$ cat src/rtl/tdc_sample_accum.sv
// tdc_sample_accum: accumulates a burst of TDC pop counts into sum/avg/min/max behind a valid/ready handshake
module tdc_sample_accum #(
   parameter int N = 64,
   parameter int LOG2_SAMPLES = 4,
   localparam int CNT_W = $clog2(N) + 1,
   localparam int SUM_W = CNT_W + LOG2_SAMPLES
) (
   input  logic             clk,
   input  logic             rst,
   input  logic             start,
   input  logic             abort,
   input  logic             sample_valid,
   input  logic [CNT_W-1:0] sample,
   output logic             busy,
   output logic             out_valid,
   input  logic             out_ready,
   output logic [SUM_W-1:0] sum_out,
   output logic [CNT_W-1:0] avg_out,
   output logic [CNT_W-1:0] min_out,
   output logic [CNT_W-1:0] max_out,
   output logic             ovr_out
);
   localparam logic [CNT_W-1:0] N_C = CNT_W'(N);
   localparam logic [LOG2_SAMPLES:0] LAST = (LOG2_SAMPLES+1)'((1 << LOG2_SAMPLES) - 1);

   typedef enum logic [1:0] {IDLE, ACCUM, HOLD} state_t;
   state_t state;

   logic [SUM_W-1:0]        acc_sum, nsum;
   logic [CNT_W-1:0]        acc_min, acc_max, clamped, nmin, nmax;
   logic                    acc_ovr, over;
   logic [LOG2_SAMPLES:0]   cnt;

   always_comb begin
      over    = sample > N_C;
      clamped = over ? N_C : sample;
      nsum    = acc_sum + SUM_W'(clamped);
      nmin    = clamped < acc_min ? clamped : acc_min;
      nmax    = clamped > acc_max ? clamped : acc_max;
   end

   always_ff @(posedge clk or negedge rst) begin
      if (!rst) begin
         state     <= IDLE;
         busy      <= 1'b0;
         out_valid <= 1'b0;
         sum_out   <= '0;
         avg_out   <= '0;
         min_out   <= '0;
         max_out   <= '0;
         ovr_out   <= 1'b0;
         acc_sum   <= '0;
         acc_min   <= '0;
         acc_max   <= '0;
         acc_ovr   <= 1'b0;
         cnt       <= '0;
      end else if (abort) begin
         state     <= IDLE;
         busy      <= 1'b0;
         out_valid <= 1'b0;
         acc_sum   <= '0;
         acc_min   <= N_C;
         acc_max   <= '0;
         acc_ovr   <= 1'b0;
         cnt       <= '0;
      end else begin
         case (state)
            IDLE: if (start) begin
               state   <= ACCUM;
               busy    <= 1'b1;
               acc_sum <= '0;
               acc_min <= N_C;
               acc_max <= '0;
               acc_ovr <= 1'b0;
               cnt     <= '0;
            end
            ACCUM: if (sample_valid) begin
               acc_sum <= nsum;
               acc_min <= nmin;
               acc_max <= nmax;
               acc_ovr <= acc_ovr | over;
               cnt     <= cnt + 1'b1;
               if (cnt == LAST) begin
                  // results publish on the same edge that accepts the final sample
                  state     <= HOLD;
                  out_valid <= 1'b1;
                  sum_out   <= nsum;
                  avg_out   <= nsum[SUM_W-1:LOG2_SAMPLES];
                  min_out   <= nmin;
                  max_out   <= nmax;
                  ovr_out   <= acc_ovr | over;
               end
            end
            HOLD: if (out_ready) begin
               state     <= IDLE;
               busy      <= 1'b0;
               out_valid <= 1'b0;
            end
            default: state <= IDLE;
         endcase
      end
   end

`ifdef ASSERT_ON
   localparam logic [SUM_W-1:0] SUM_MAX = SUM_W'(N << LOG2_SAMPLES);
   a_valid_hold: assert property (@(posedge clk) disable iff (!rst) out_valid |-> state == HOLD);
   a_stable: assert property (@(posedge clk) disable iff (!rst)
      out_valid && !out_ready |=> $stable({sum_out, avg_out, min_out, max_out, ovr_out}));
   a_sum_max: assert property (@(posedge clk) disable iff (!rst) sum_out <= SUM_MAX);
`endif
endmodule

$ cat config.mk
export PLATFORM = ihp-sg13g2
export DESIGN_NAME = tdc_sample_accum
export DESIGN_NICKNAME = d
export VERILOG_FILES = /design/src/rtl/tdc_sample_accum.sv
export SDC_FILE = /design/constraint.sdc
export NUM_CORES = 1
export LEC_CHECK = 0
export BUFFER_PORTS_ARGS = -buffer_cell sg13g2_buf_2
export CORE_AREA = 18 18 134 137
export DETAILED_ROUTE_END_ITERATION = 10
export DIE_AREA = 0 0 152 155
export PLACE_DENSITY = 0.73
export REMOVE_ABC_BUFFERS = 1
export SLEW_MARGIN = 25
export SYNTH_ARGS = -nofsm -noshare
export SYNTH_HDL_FRONTEND = slang
export SYNTH_SLANG_ARGS = --single-unit
$ cat constraint.sdc
create_clock -name clk -period 3.3 [get_ports clk]
set_input_delay 0 -clock clk [delete_from_list [all_inputs] [get_ports clk]]
set_output_delay 0 -clock clk [all_outputs]
set_load 0.03 [all_outputs]
==> results of run 1 <==
[power by group through the flow]
stage | sequential, W | clock, W | combinational [W]
3_5_place_dp | 0.00103 | 0 | 0.0000957
2_1_floorplan | 0.00103 | 0 | 0.0000484
3_3_place_gp | 0.00103 | 0 | 0.0000928
6_report | 0.00102 | 0.000576 | 0.000102
5_1_grt | 0.00102 | 0.000625 | 0.000114
4_1_cts | 0.00102 | 0.000590 | 0.000101
[layout by cell type (no fill, tap or decap), drive strengths merged]
cell / netlist / layout
a21o: 20 / 20
a21oi: 26 / 26
a221oi: 4 / 4
a22oi: 8 / 8
and2: 9 / 9
and3: 2 / 2
buf: 52 / 106
dfrbpq: 61 / 61
dlygate4sd3: 0 / 6
inv: 22 / 25
mux2: 6 / 6
nand2: 67 / 67
nand2b: 7 / 7
nand3: 39 / 39
nand3b: 1 / 1
nand4: 4 / 4
nor2: 33 / 33
nor2b: 9 / 9
nor3: 8 / 8
nor4: 6 / 6
o21ai: 63 / 63
or2: 3 / 3
or4: 12 / 12
xnor2: 12 / 12
xor2: 2 / 2
[worst max-delay path by stage]
stage | from | endpoint | slack, ns | cells after the start
2_1_floorplan | acc_min[0]$_DFFE_PN0P_ | min_out[0]$_DFFE_PN0P_ | 1.79 | 6
3_3_place_gp | cnt[0]$_DFFE_PN0P_ | min_out[4]$_DFFE_PN0P_ | 1.79 | 9
3_5_place_dp | cnt[0]$_DFFE_PN0P_ | min_out[4]$_DFFE_PN0P_ | 1.71 | 9
4_1_cts | cnt[0]$_DFFE_PN0P_ | min_out[5]$_DFFE_PN0P_ | 1.68 | 8
5_1_grt | cnt[0]$_DFFE_PN0P_ | min_out[5]$_DFFE_PN0P_ | 1.52 | 8
6_report | cnt[0]$_DFFE_PN0P_ | min_out[3]$_DFFE_PN0P_ | 1.67 | 8
[logic make-up (layout without fill, tap and decap cells)]
group / count (synthesis) / count (layout) / share of synthesized area
and+or+nand+nor: 200 / 200 / 0.250
DFF: 61 / 61 / 0.431
AOI/OAI and AO/OA: 121 / 121 / 0.174
xor gates and xnor gates: 14 / 14 / 0.0293
muxes: 6 / 6 / 0.0162
buffers and inverters: 74 / 137 / 0.0985
[cell type report]
type / instances / area, sq um / share of cell area
multi-input cells: 341 / 3260 / 0.428
clock inverters: 3 / 16.3 / 0.00215
inverters: 22 / 120 / 0.0158
clock buffers: 17 / 392 / 0.0516
flip-flops and latches: 61 / 2990 / 0.393
repair buffers: 95 / 829 / 0.109
[tightest hold or removal path: stages]
cell            delay (ns)
sg13g2_buf_2          0.07
sg13g2_and2_1         0.13
sg13g2_nand2_1        0.07
sg13g2_o21ai_1        0.06
[repair_timing]
item,in CTS,in global routing
setup endpoints to repair,0,0
hold buffers,6,0
endpoints found under the hold margin,9,0
gates resized for setup,0,0
[state kept, by name, indices dropped and copies added (netlist names)]
register and flops:
acc_min 7, state 2, acc_ovr 1, cnt 5, acc_sum 11, ovr_out 1, out_valid 1, acc_max 7
max_out 7, busy 1, sum_out 11, min_out 7
[per-layer routing]
metal	share of wire	GRT usage
Metal3	0.43	0.115
Metal4	0.044	0.00178
Metal5	0	0
Metal2	0.53	0.208
[per-stage QoR]
| step | setup slack, ns | instances |
|---|---|---|
| global placement | 1.79 | 513 |
| finish | 1.67 | 539 |
| floorplan | 1.79 | 424 |
| global route | 1.52 | 539 |
| CTS | 1.68 | 539 |
| detailed placement | 1.71 | 513 |
==> qor.json, run 1 <==
{
  "critPathLaunchType": {"value": "register"},
  "cp_num_buf_inv": {"value": 3},
  "drtPass1Iterations": {"value": 4},
  "number_of_global_route_vias_before_repair": {"value": 3365},
  "drt_first_iter_violations": {"value": 282},
  "pin_count_of_the_biggest_net_entering_global_routing": {"value": 17},
  "placement.cell_area": {"value": 0.00710, "unit": "sq mm"},
  "floorplan.initialDensity": {"value": 0.511},
  "path_clk_slew": {"value": 0.03, "unit": "ns"},
  "core_occupancy_in_the_finished_layout": {"value": 0.561},
  "finalSetupTns": {"value": 0, "unit": "ns"},
  "rr_startpoint": {"value": "cnt[0]$_DFFE_PN0P_"},
  "tritoncts.num_buffers": {"value": 17},
  "period_share": {"value": 0.495},
  "totalWireLength": {"value": 13000, "unit": "microns"},
  "fp.coreArea": {"value": 0.0136, "unit": "sq mm"},
  "cts_tree": {"value": "built"},
  "transition_time_at_the_pin_with_the_least_slew_margin": {"value": 0.357, "unit": "ns"},
  "cts.htree.levels": {"value": 4},
  "netlist.top_cell.by_area": {"value": "sg13g2_dfrbpq_1"},
  "timing.critical_path.to_type": {"value": "register"},
  "worstSetupPathType": {"value": "register to register"},
  "drt-wirelength-per-cell": {"value": 24.1, "unit": "microns"},
  "max-clock-path-buffers": {"value": 2},
  "grt_overflow_total": {"value": 0},
  "crit_fanout": {"value": 8},
  "cts_root_buf": {"value": "sg13g2_buf_4"},
  "antenna-diode-count": {"value": 0},
  "finalHoldViolations": {"value": 0},
  "nNetsFinal": {"value": 551},
  "top_level_ports": {"value": 48},
  "setup_repair_after_global_routing_missed_its_margin": {"value": "false"},
  "fin_total_pwr": {"value": 0.00169, "unit": "W"},
  "r2r-end": {"value": "min_out[3]$_DFFE_PN0P_"},
  "cp_data_required_time": {"value": 3.51, "unit": "ns"},
  "metal4_wirelength": {"value": 573, "unit": "microns"},
  "portBuffers": {"value": 47},
  "avgSynthCellArea": {"value": 14.6, "unit": "sq um"},
  "synth_seq_cells": {"value": 61},
  "critPathSlowestCell": {"value": "sg13g2_dfrbpq_1"},
  "dpl.hpwl": {"value": 9880, "unit": "microns"},
  "outcome": {"value": "finished, violations left"},
  "r2r.worst_path.cells": {"value": 8},
  "max_clock_freq": {"value": 0.612, "unit": "GHz"},
  "detail_route.drc_violations": {"value": 0},
  "synth.distinct_cells": {"value": 31},
  "antenna_found_initial": {"value": 0},
  "post_cts_setup_bufs": {"value": 0},
  "fin_hold_ws": {"value": 0.0354, "unit": "ns"},
  "setup-violations-final": {"value": 0},
  "timing.hold.worst.start": {"value": "sample_valid"},
  "num_tap_cells": {"value": 0},
  "wl_metal3": {"value": 5570, "unit": "microns"},
  "cts.sinks": {"value": 61},
  "ir_worst_vdd": {"value": 5150, "unit": "uV"},
  "globalRouteTotalUtil": {"value": 0.0780},
  "power.switching": {"value": 0.000282, "unit": "W"},
  "row_count": {"value": 31},
  "route.detailed.vias_per_inst": {"value": 6.30},
  "sw_frac_of_total": {"value": 0.167},
  "synth_top_cells_by_area": {"value": "sg13g2_dfrbpq_1 (43%), sg13g2_o21ai_1 (8.3%), sg13g2_nand2_1 (6.9%)"},
  "combPwrFrac": {"value": 0.060},
  "drive_above_1_share": {"value": 0.126},
  "area.growth.synth_to_final": {"value": 9.74, "unit": "%"},
  "period_minus_slack": {"value": 1.63, "unit": "ns"},
  "postSynthCellCount": {"value": 476},
  "wire_length_of_the_first_global_routing_pass": {"value": 21200, "unit": "microns"},
  "p_seq_frac": {"value": 0.600},
  "fin_skew": {"value": 0.00576, "unit": "ns"},
  "timing.critical_path.mode_cell": {"value": "sg13g2_buf_1"},
  "die_width": {"value": 152, "unit": "microns"},
  "synth.yosys.seq_area_share": {"value": 0.431},
  "fillers": {"value": 762},
  "holdPathEnd": {"value": "cnt[1]$_DFFE_PN0P_"},
  "ant_nets": {"value": 0},
  "max-slew-margin-rel": {"value": 0.858},
  "power_per_cell_area": {"value": 223, "unit": "mW/mm^2"},
  "synth_warnings": {"value": 1},
  "routedLengthmetal2": {"value": 6840, "unit": "microns"},
  "insertion_delay": {"value": 0.33, "unit": "ns"},
  "dieHeight": {"value": 155, "unit": "microns"},
  "hold_class": {"value": "primary input to register"},
  "stdcell_area": {"value": 0.00760, "unit": "sq mm"},
  "power.leakage": {"value": 408, "unit": "nW"},
  "routed-via-count": {"value": 3396},
  "max_cap_check_violation_count": {"value": 0},
  "worst_hold_path_cells": {"value": 4},
  "critical_path.cell_chain": {"value": "nand4_1 -> nand2b_1 -> or2_1 -> buf_1 -> buf_1 -> buf_1 -> or4_1 -> nand3_1"},
  "design.die.area": {"value": 0.0236, "unit": "sq mm"},
  "p_int": {"value": 0.00141, "unit": "W"},
  "place_congestion": {"value": 0.462},
  "number_of_slew_limit_violations_in_the_final_report": {"value": 0},
  "synth.top_cells.by_count": {"value": "sg13g2_nand2_1 (66), sg13g2_o21ai_1 (63), sg13g2_dfrbpq_1 (61), sg13g2_nand3_1 (39), sg13g2_nor2_1 (32)"},
  "arrival": {"value": 1.84, "unit": "ns"},
  "failing_checks": {"value": "fanout limit"},
  "number_of_max_fanout_violations_in_the_final_report": {"value": 1},
  "worst_path_largest_cell_delay": {"value": 0.26, "unit": "ns"},
  "cell_area_after_technology_mapping": {"value": 0.00693, "unit": "sq mm"},
  "fraction_of_synthesized_cell_area_taken_by_the_top_area_cell_type": {"value": 0.431},
  "clock_power_share": {"value": 0.340},
  "dominantRegCellSynth": {"value": "sg13g2_dfrbpq_1"},
  "yosys.cell_count.top_type": {"value": "sg13g2_nand2_1"},
  "r2r_slack": {"value": 1.67, "unit": "ns"},
  "timing.critical_path.max_delay_family": {"value": "simple AND/OR/NAND/NOR gates"}
}
Note: power is estimated with default switching activity, not from simulation.
==> run 2: changes to the inputs <==
--- a/config.mk
+++ b/config.mk
@@ -9,7 +9,7 @@
 export CORE_AREA = 18 18 134 137
 export DETAILED_ROUTE_END_ITERATION = 10
 export DIE_AREA = 0 0 152 155
-export PLACE_DENSITY = 0.73
+export PLACE_DENSITY = 0.76
 export REMOVE_ABC_BUFFERS = 1
 export SLEW_MARGIN = 25
 export SYNTH_ARGS = -nofsm -noshare
==> constraint.sdc (replaced) <==
create_clock -name clk -period 1.4 [get_ports clk]
set_input_delay 0 -clock clk [delete_from_list [all_inputs] [get_ports clk]]
set_output_delay 0 -clock clk [all_outputs]
set_load 0.03 [all_outputs]
==> run 2 against run 1 <==
Net effect:
- the flow still finishes with violations (fanout limit)
- clock power grew 140%
- sequential power increased by 130%
- critical path type unchanged
- die area unchanged
- power increased by 140%
- critical path depth is the same
- register-to-register slack worse by 1.6 ns
- count of clock-buffer cells in the layout is the same
- combinational power grew to 2.5 times the previous value
- clock skew down 0.0020 ns
==> qor.json, run 2 (synthesis gave the netlist of run 1 again) <==
{
  "drtPass1Iterations": {"value": 4, "change": "unchanged"},
  "cts.htree.levels": {"value": 4, "change": "unchanged"},
  "outcome": {"value": "finished, violations left"},
  "fillers": {"value": 753, "change": "-1.2%"},
  "reg_top3": {"value": "acc_sum x11, sum_out x11"},
  "worst_hold_path_cells": {"value": 4, "change": "unchanged"},
  "number_of_max_fanout_violations_in_the_final_report": {"value": 1, "change": "unchanged"},
  "cts.sinks": {"value": 61, "change": "unchanged"},
  "hold_class": {"value": "primary input to register"},
  "antenna_found_initial": {"value": 0, "change": "unchanged"},
  "ir_worst_vdd": {"value": 6850, "unit": "uV", "change": "+33%"},
  "max-clock-path-buffers": {"value": 2, "change": "unchanged"},
  "detail_route.drc_violations": {"value": 0, "change": "unchanged"},
  "die_width": {"value": 152, "unit": "microns", "change": "unchanged"},
  "r2r-end": {"value": "acc_sum[10]$_DFFE_PN0P_"},
  "period_minus_slack": {"value": 1.31, "unit": "ns", "change": "-0.320 ns"},
  "cp_data_required_time": {"value": 1.61, "unit": "ns", "change": "-1.90 ns"},
  "mostFrequentLayoutCell": {"value": "sg13g2_nand2_1"},
  "row_count": {"value": 31, "change": "unchanged"},
  "drive_above_1_share": {"value": 0.155, "change": "+0.0289"},
  "setup-violations-final": {"value": 0, "change": "unchanged"},
  "power.leakage": {"value": 399, "unit": "nW", "change": "-2.2%"},
  "max_cap_check_violation_count": {"value": 0, "change": "unchanged"},
  "rr_startpoint": {"value": "acc_sum[2]$_DFFE_PN0P_"},
  "power_per_cell_area": {"value": 514, "unit": "mW/mm^2", "change": "+130%"},
  "layout.cells.most_common_list": {"value": "sg13g2_nand2_1 (65), sg13g2_o21ai_1 (63), sg13g2_dfrbpq_1 (61)"},
  "post-place-ws": {"value": 0.00664, "unit": "ns", "change": "-1.71 ns"},
  "path_clk_slew": {"value": 0.03, "unit": "ns", "change": "about the same"},
  "transition_time_at_the_pin_with_the_least_slew_margin": {"value": 0.289, "unit": "ns", "change": "-0.0681 ns"},
  "finalWorstSetupSlack": {"value": 0.0863, "unit": "ns", "change": "-1.58 ns"},
  "floorplan.initialDensity": {"value": 0.511, "change": "unchanged"},
  "failing_checks": {"value": "fanout limit"},
  "critPathLaunchType": {"value": "register"},
  "drt_first_iter_violations": {"value": 257, "change": "-8.9%"},
  "dpl.hpwl": {"value": 10300, "unit": "microns", "change": "+4.3%"},
  "final-seq-area": {"value": 0.00299, "unit": "sq mm", "change": "unchanged"},
  "design.die.area": {"value": 0.0236, "unit": "sq mm", "change": "unchanged"},
  "routedLengthmetal2": {"value": 7440, "unit": "microns", "change": "+8.8%"},
  "route.detailed.vias_per_inst": {"value": 6.41, "change": "+1.8%"},
  "area.growth.synth_to_final": {"value": 12.7, "unit": "%"},
  "cts_tree": {"value": "built"},
  "metal4_wirelength": {"value": 877, "unit": "microns", "change": "+53%"},
  "timing.hold.worst.start": {"value": "sample[6]"},
  "arrival": {"value": 1.52, "unit": "ns", "change": "-0.32 ns"},
  "insertion_delay": {"value": 0.33, "unit": "ns", "change": "about the same"},
  "totalWireLength": {"value": 13700, "unit": "microns", "change": "+5.8%"},
  "place_congestion": {"value": 0.460, "change": "-0.50%"},
  "holdPathEnd": {"value": "sum_out[8]$_DFFE_PN0P_"},
  "drt-wirelength-per-cell": {"value": 24.5, "unit": "microns", "change": "+1.7%"},
  "fin_hold_ws": {"value": 0.0188, "unit": "ns", "change": "-0.0165 ns"},
  "portBuffers": {"value": 47, "change": "unchanged"},
  "finalHoldViolations": {"value": 0, "change": "unchanged"},
  "period_share": {"value": 0.938, "change": "+0.443"},
  "multi_input_area": {"value": 0.00327, "unit": "sq mm", "change": "+0.33%"},
  "tritoncts.num_buffers": {"value": 17, "change": "unchanged"},
  "fin_skew": {"value": 0.00381, "unit": "ns", "change": "-0.00195 ns"},
  "fp.coreArea": {"value": 0.0136, "unit": "sq mm", "change": "unchanged"},
  "r2r_slack": {"value": 0.09, "unit": "ns", "change": "-1.58 ns"},
  "number_of_slew_limit_violations_in_the_final_report": {"value": 0, "change": "unchanged"},
  "nNetsFinal": {"value": 573, "change": "+4.0%"},
  "top_level_ports": {"value": 48, "change": "unchanged"},
  "timing.critical_path.to_type": {"value": "register"},
  "num_tap_cells": {"value": 0, "change": "unchanged"},
  "wire_length_of_the_first_global_routing_pass": {"value": 21800, "unit": "microns", "change": "+2.9%"},
  "dieHeight": {"value": 155, "unit": "microns", "change": "unchanged"},
  "ant_nets": {"value": 0, "change": "unchanged"},
  "grt_overflow_total": {"value": 0, "change": "unchanged"},
  "max-slew-margin-rel": {"value": 0.885, "change": "+0.0272"},
  "crit_fanout": {"value": 7, "change": "-1"},
  "wl_metal3": {"value": 5400, "unit": "microns", "change": "-3.1%"},
  "worstSetupPathType": {"value": "register to register"},
  "number_of_global_route_vias_before_repair": {"value": 3471, "change": "+3.2%"},
  "antenna-diode-count": {"value": 0, "change": "unchanged"},
  "r2r.worst_path.cells": {"value": 8, "change": "unchanged"},
  "max_clock_freq": {"value": 0.761, "unit": "GHz", "change": "+24%"},
  "pin_count_of_the_biggest_net_entering_global_routing": {"value": 17, "change": "unchanged"},
  "globalRouteTotalUtil": {"value": 0.0805, "change": "+0.00254"},
  "cts_root_buf": {"value": "sg13g2_buf_4"},
  "routed-via-count": {"value": 3597, "change": "+5.9%"}
}
[run 2: cell count changes in the layout (fill, tap and decap cells not counted), sizes merged]
cell / change
buf: +23
dlygate4sd3: -1
[run 2: metal layers]
layer | track usage | share of wire | vias up
Metal2 | 0.223 | 0.54 | 1606
Metal5 | 0 | 0.0015 | -
Metal1 | - | - | 1837
Metal3 | 0.111 | 0.39 | 152
Metal4 | 0.00396 | 0.064 | 2
[run 2: final cells by class]
class,count,share of cell area
Timing Repair Buffer,117,0.131
Clock buffer,17,0.0502
Clock inverter,3,0.00209
Multi-Input combinational cell,341,0.418
Sequential cell,61,0.383
Inverter,22,0.0153
[run 2: how the worst max path moves through the flow]
stage	from	to	slack, ns	depth (start not counted)
after floorplan	acc_min[0]$_DFFE_PN0P_	min_out[0]$_DFFE_PN0P_	-0.11	6
after global placement	acc_sum[2]$_DFFE_PN0P_	sum_out[7]$_DFFE_PN0P_	0.05	6
after detailed placement	acc_sum[2]$_DFFE_PN0P_	sum_out[7]$_DFFE_PN0P_	0.007	6
after CTS	acc_sum[2]$_DFFE_PN0P_	acc_sum[10]$_DFFE_PN0P_	0.003	7
after global routing	acc_sum[2]$_DFFE_PN0P_	sum_out[10]$_DFFE_PN0P_	-0.004	8
final	acc_sum[2]$_DFFE_PN0P_	acc_sum[10]$_DFFE_PN0P_	0.09	8
[run 2: timing repair]
action	in CTS	in global routing
hold buffers	5	0
endpoints found under the setup margin	1	27
gates resized for setup	0	8
setup buffers	1	4
endpoints found under the hold margin	7	0
pin swaps	1	5
[run 2: worst max-delay path, stage by stage (launching register included)]
cell and delay (ns):
sg13g2_dfrbpq_1 0.25, sg13g2_a21oi_1 0.10, sg13g2_a221oi_1 0.19, sg13g2_o21ai_1 0.13
sg13g2_buf_4 0.11, sg13g2_o21ai_1 0.09, sg13g2_buf_2 0.13, sg13g2_and3_1 0.14
sg13g2_o21ai_1 0.06
[run 2: stage by stage]
stage	power [W]	TNS [ns]	util	std cells	instance area [sq um]
2_1_floorplan	0.00253	-2.05	-	424	6360
3_3_place_gp	0.00265	0	0.535	531	7250
3_5_place_dp	0.00265	0	0.535	531	7250
4_1_cts	0.00403	0	0.572	557	7750
5_1_grt	0.00415	-0.00463	0.576	561	7810
6_report	0.00402	0	0.576	561	7810
[run 2: where the power goes]
part / internal [W] / switching (W)
sequential: 0.00238 / 0.0000176
combinational: 0.0000914 / 0.000163
clock: 0.000865 / 0.000501
==> run 3: changes to the inputs <==
==> constraint.sdc (replaced) <==
create_clock -name clk -period 1.4 [get_ports clk]
set_input_delay 0.28 -clock clk [delete_from_list [all_inputs] [get_ports clk]]
set_output_delay 0.28 -clock clk [all_outputs]
set_load 0.03 [all_outputs]
==> run 3 against run 2 <==
Net effect:
- the run still ends with fanout limit unresolved
- maximum frequency up 2.7%
- worst setup slack better by 0.034 ns
- register-to-register slack better by 0.03 ns
- sequential cell count unchanged
- cell count up 4.3%
- critical path depth down 1
- via count up 2.4%
- critical endpoint is now max_out[0]$_DFFE_PN0P_
- largest cell class unchanged
==> qor.json, run 3 (synthesis gave the netlist of run 1 again) <==
{
  "design.die.area": {"value": 0.0236, "unit": "sq mm", "change": "unchanged"},
  "insertion_delay": {"value": 0.34, "unit": "ns", "change": "about the same"},
  "place_congestion": {"value": 0.486, "change": "+5.6%"},
  "transition_time_at_the_pin_with_the_least_slew_margin": {"value": 0.222, "unit": "ns", "change": "-0.0663 ns"},
  "r2r_slack": {"value": 0.12, "unit": "ns", "change": "+0.03 ns"},
  "holdPathEnd": {"value": "busy$_DFFE_PN0P_"},
  "worstSetupPathType": {"value": "register to register"},
  "drt_first_iter_violations": {"value": 256, "change": "-0.39%"},
  "drt-wirelength-per-cell": {"value": 23.6, "unit": "microns", "change": "-3.6%"},
  "failing_checks": {"value": "fanout limit"},
  "max-clock-path-buffers": {"value": 2, "change": "unchanged"},
  "hold_class": {"value": "primary input to register"},
  "mostFrequentLayoutCell": {"value": "sg13g2_nand2_1"},
  "cp_data_required_time": {"value": 1.61, "unit": "ns", "change": "about the same"},
  "tritoncts.num_buffers": {"value": 17, "change": "unchanged"},
  "cts_repair_resize_count": {"value": 0, "change": "unchanged"},
  "number_of_slew_limit_violations_in_the_final_report": {"value": 0, "change": "unchanged"},
  "row_count": {"value": 31, "change": "unchanged"},
  "ant_nets": {"value": 0, "change": "unchanged"},
  "fin_skew": {"value": 0.0142, "unit": "ns", "change": "+0.0104 ns"},
  "routedLengthmetal2": {"value": 7690, "unit": "microns", "change": "+3.4%"},
  "metal4_wirelength": {"value": 809, "unit": "microns", "change": "-7.8%"},
  "crit_fanout": {"value": 8, "change": "+1"},
  "placement.cell_area": {"value": 0.00769, "unit": "sq mm", "change": "+6.1%"},
  "combPwrFrac": {"value": 0.067, "change": "+0.004"},
  "critPathLaunchType": {"value": "register"},
  "clock_power_share": {"value": 0.337, "change": "-0.003"},
  "cts_hold_buffers": {"value": 0, "change": "-5"},
  "stdcell_area": {"value": 0.00810, "unit": "sq mm", "change": "+3.8%"},
  "period_share": {"value": 0.914, "change": "-0.0244"},
  "worstSetupStartpoint": {"value": "cnt[1]$_DFFE_PN0P_"},
  "setup-violations-final": {"value": 0, "change": "unchanged"},
  "area.growth.synth_to_final": {"value": 17.0, "unit": "%"},
  "floorplan.initialDensity": {"value": 0.511, "change": "unchanged"},
  "dieHeight": {"value": 155, "unit": "microns", "change": "unchanged"},
  "maxUsedRoutingLayer": {"value": "Metal5"},
  "dpl.hpwl": {"value": 10900, "unit": "microns", "change": "+5.4%"},
  "cts.htree.levels": {"value": 4, "change": "unchanged"},
  "reg_top3": {"value": "acc_sum x11, sum_out x11"},
  "path_clk_slew": {"value": 0.03, "unit": "ns", "change": "about the same"},
  "power.leakage": {"value": 389, "unit": "nW", "change": "-2.6%"},
  "grt_overflow_total": {"value": 0, "change": "unchanged"},
  "max-slew-margin-rel": {"value": 0.911, "change": "+0.0265"},
  "layout.cells.non_filler": {"value": 585, "change": "+4.3%"},
  "route.detailed.vias_per_inst": {"value": 6.30, "change": "-1.8%"},
  "sw_frac_of_total": {"value": 0.167, "change": "-0.00286"},
  "r2r.worst_path.cells": {"value": 7, "change": "-1"},
  "number_of_global_route_vias_before_repair": {"value": 3562, "change": "+2.6%"},
  "rr_startpoint": {"value": "cnt[1]$_DFFE_PN0P_"},
  "wl_metal3": {"value": 5300, "unit": "microns", "change": "-1.7%"},
  "setup_repair_after_global_routing_missed_its_margin": {"value": "false"},
  "wire_length_of_the_first_global_routing_pass": {"value": 22400, "unit": "microns", "change": "+2.9%"},
  "number_of_max_fanout_violations_in_the_final_report": {"value": 1, "change": "unchanged"},
  "fp.coreArea": {"value": 0.0136, "unit": "sq mm", "change": "unchanged"},
  "worst_hold_path_cells": {"value": 2, "change": "-2"},
  "arrival": {"value": 1.49, "unit": "ns", "change": "-0.03 ns"},
  "timing.hold.worst.start": {"value": "abort"},
  "cts_tree": {"value": "built"},
  "antenna_found_initial": {"value": 0, "change": "unchanged"},
  "period_minus_slack": {"value": 1.28, "unit": "ns", "change": "-0.0341 ns"},
  "layout.cells.most_common_list": {"value": "sg13g2_nand2_1 (66), sg13g2_buf_2 (64), sg13g2_o21ai_1 (63)"},
  "post_cts_setup_bufs": {"value": 0, "change": "-1"},
  "max_cap_check_violation_count": {"value": 0, "change": "unchanged"},
  "routed-via-count": {"value": 3685, "change": "+2.4%"},
  "post-place-cells": {"value": 565, "change": "+6.4%"},
  "pin_count_of_the_biggest_net_entering_global_routing": {"value": 17, "change": "unchanged"},
  "top_level_ports": {"value": 48, "change": "unchanged"},
  "nNetsFinal": {"value": 597, "change": "+4.2%"},
  "timing.critical_path.to_type": {"value": "register"},
  "p_seq_frac": {"value": 0.596, "change": "about the same"},
  "p_int": {"value": 0.00335, "unit": "W", "change": "+0.45%"},
  "power.switching": {"value": 0.000671, "unit": "W", "change": "-1.6%"},
  "power_per_cell_area": {"value": 496, "unit": "mW/mm^2", "change": "-3.5%"},
  "cts.sinks": {"value": 61, "change": "unchanged"},
  "r2r-end": {"value": "max_out[0]$_DFFE_PN0P_"},
  "drive_above_1_share": {"value": 0.178, "change": "+0.0227"},
  "portBuffers": {"value": 47, "change": "unchanged"},
  "totalWireLength": {"value": 13800, "unit": "microns", "change": "+0.56%"},
  "ir_worst_vdd": {"value": 8670, "unit": "uV", "change": "+26%"},
  "die_width": {"value": 152, "unit": "microns", "change": "unchanged"},
  "num_tap_cells": {"value": 0, "change": "unchanged"},
  "finalHoldViolations": {"value": 0, "change": "unchanged"},
  "cts_root_buf": {"value": "sg13g2_buf_4"},
  "antenna-diode-count": {"value": 0, "change": "unchanged"},
  "drtPass1Iterations": {"value": 4, "change": "unchanged"},
  "outcome": {"value": "finished, violations left"},
  "detail_route.drc_violations": {"value": 0, "change": "unchanged"},
  "max_clock_freq": {"value": 0.782, "unit": "GHz", "change": "+2.7%"},
  "globalRouteTotalUtil": {"value": 0.0825, "change": "+0.00199"}
}
-- run 3: changes by cell type in the layout (fill, tap and decap cells not counted), sizes merged --
cell         change
buf             +29
dlygate4sd3      -5
-- run 3: how the worst max path moves through the flow --
stage	slack (ns)	to	cells past startpoint
after floorplan	-0.21	max_out[0]$_DFFE_PN0P_	6
after global placement	-0.01	min_out[0]$_DFFE_PN0P_	10
after detailed placement	-0.09	min_out[0]$_DFFE_PN0P_	10
after CTS	0.1	max_out[0]$_DFFE_PN0P_	7
after global routing	0.009	acc_sum[10]$_DFFE_PN0P_	8
final	0.12	max_out[0]$_DFFE_PN0P_	7
-- run 3: power groups by stage --
stage,Clock [W],Sequential [W],Combinational (W)
floorplan,0,0.00242,0.000114
global placement,0,0.00242,0.000257
detailed placement,0,0.00242,0.000266
CTS,0.00138,0.00239,0.000269
global route,0.00147,0.00240,0.000297
finish,0.00135,0.00240,0.000271
-- run 3: area by class of cell --
class | count | area (sq um)
repair buffers | 141 | 1330
clock inverters | 3 | 16.3
flip-flops and latches | 61 | 2990
multi-input cells | 341 | 3260
inverters | 22 | 120
fillers | 732 | 5450
clock buffers | 17 | 392
-- run 3: stage by stage --
| stage | hold slack [ns] | util | total power, W | TNS (ns) | setup WS (ns) |
|---|---|---|---|---|---|
| final | 0.0954 | 0.598 | 0.00402 | 0 | 0.120 |
| after global routing | 0.0674 | 0.598 | 0.00416 | 0 | 0.00866 |
| after CTS | 0.0885 | 0.598 | 0.00404 | 0 | 0.0994 |
| after detailed placement | 0.276 | 0.567 | 0.00268 | -0.419 | -0.0919 |
| after global placement | 0.271 | 0.567 | 0.00267 | -0.0331 | -0.0108 |
| after floorplan | 0.277 | - | 0.00253 | -4.27 | -0.214 |
-- run 3: per-layer routing --
layer   track usage  vias up
Metal5            0        -
Metal4      0.00356        4
Metal3        0.110      131
Metal2        0.234     1659
Metal1            -     1891
-- run 3: critical path: stages, from the launching register on --
cell	delay (ns)
sg13g2_dfrbpq_1	0.24
sg13g2_nand4_1	0.15
sg13g2_nand2b_1	0.13
sg13g2_or2_2	0.21
sg13g2_buf_4	0.12
sg13g2_nor2_1	0.14
sg13g2_nand3_1	0.11
sg13g2_nand3_1	0.05
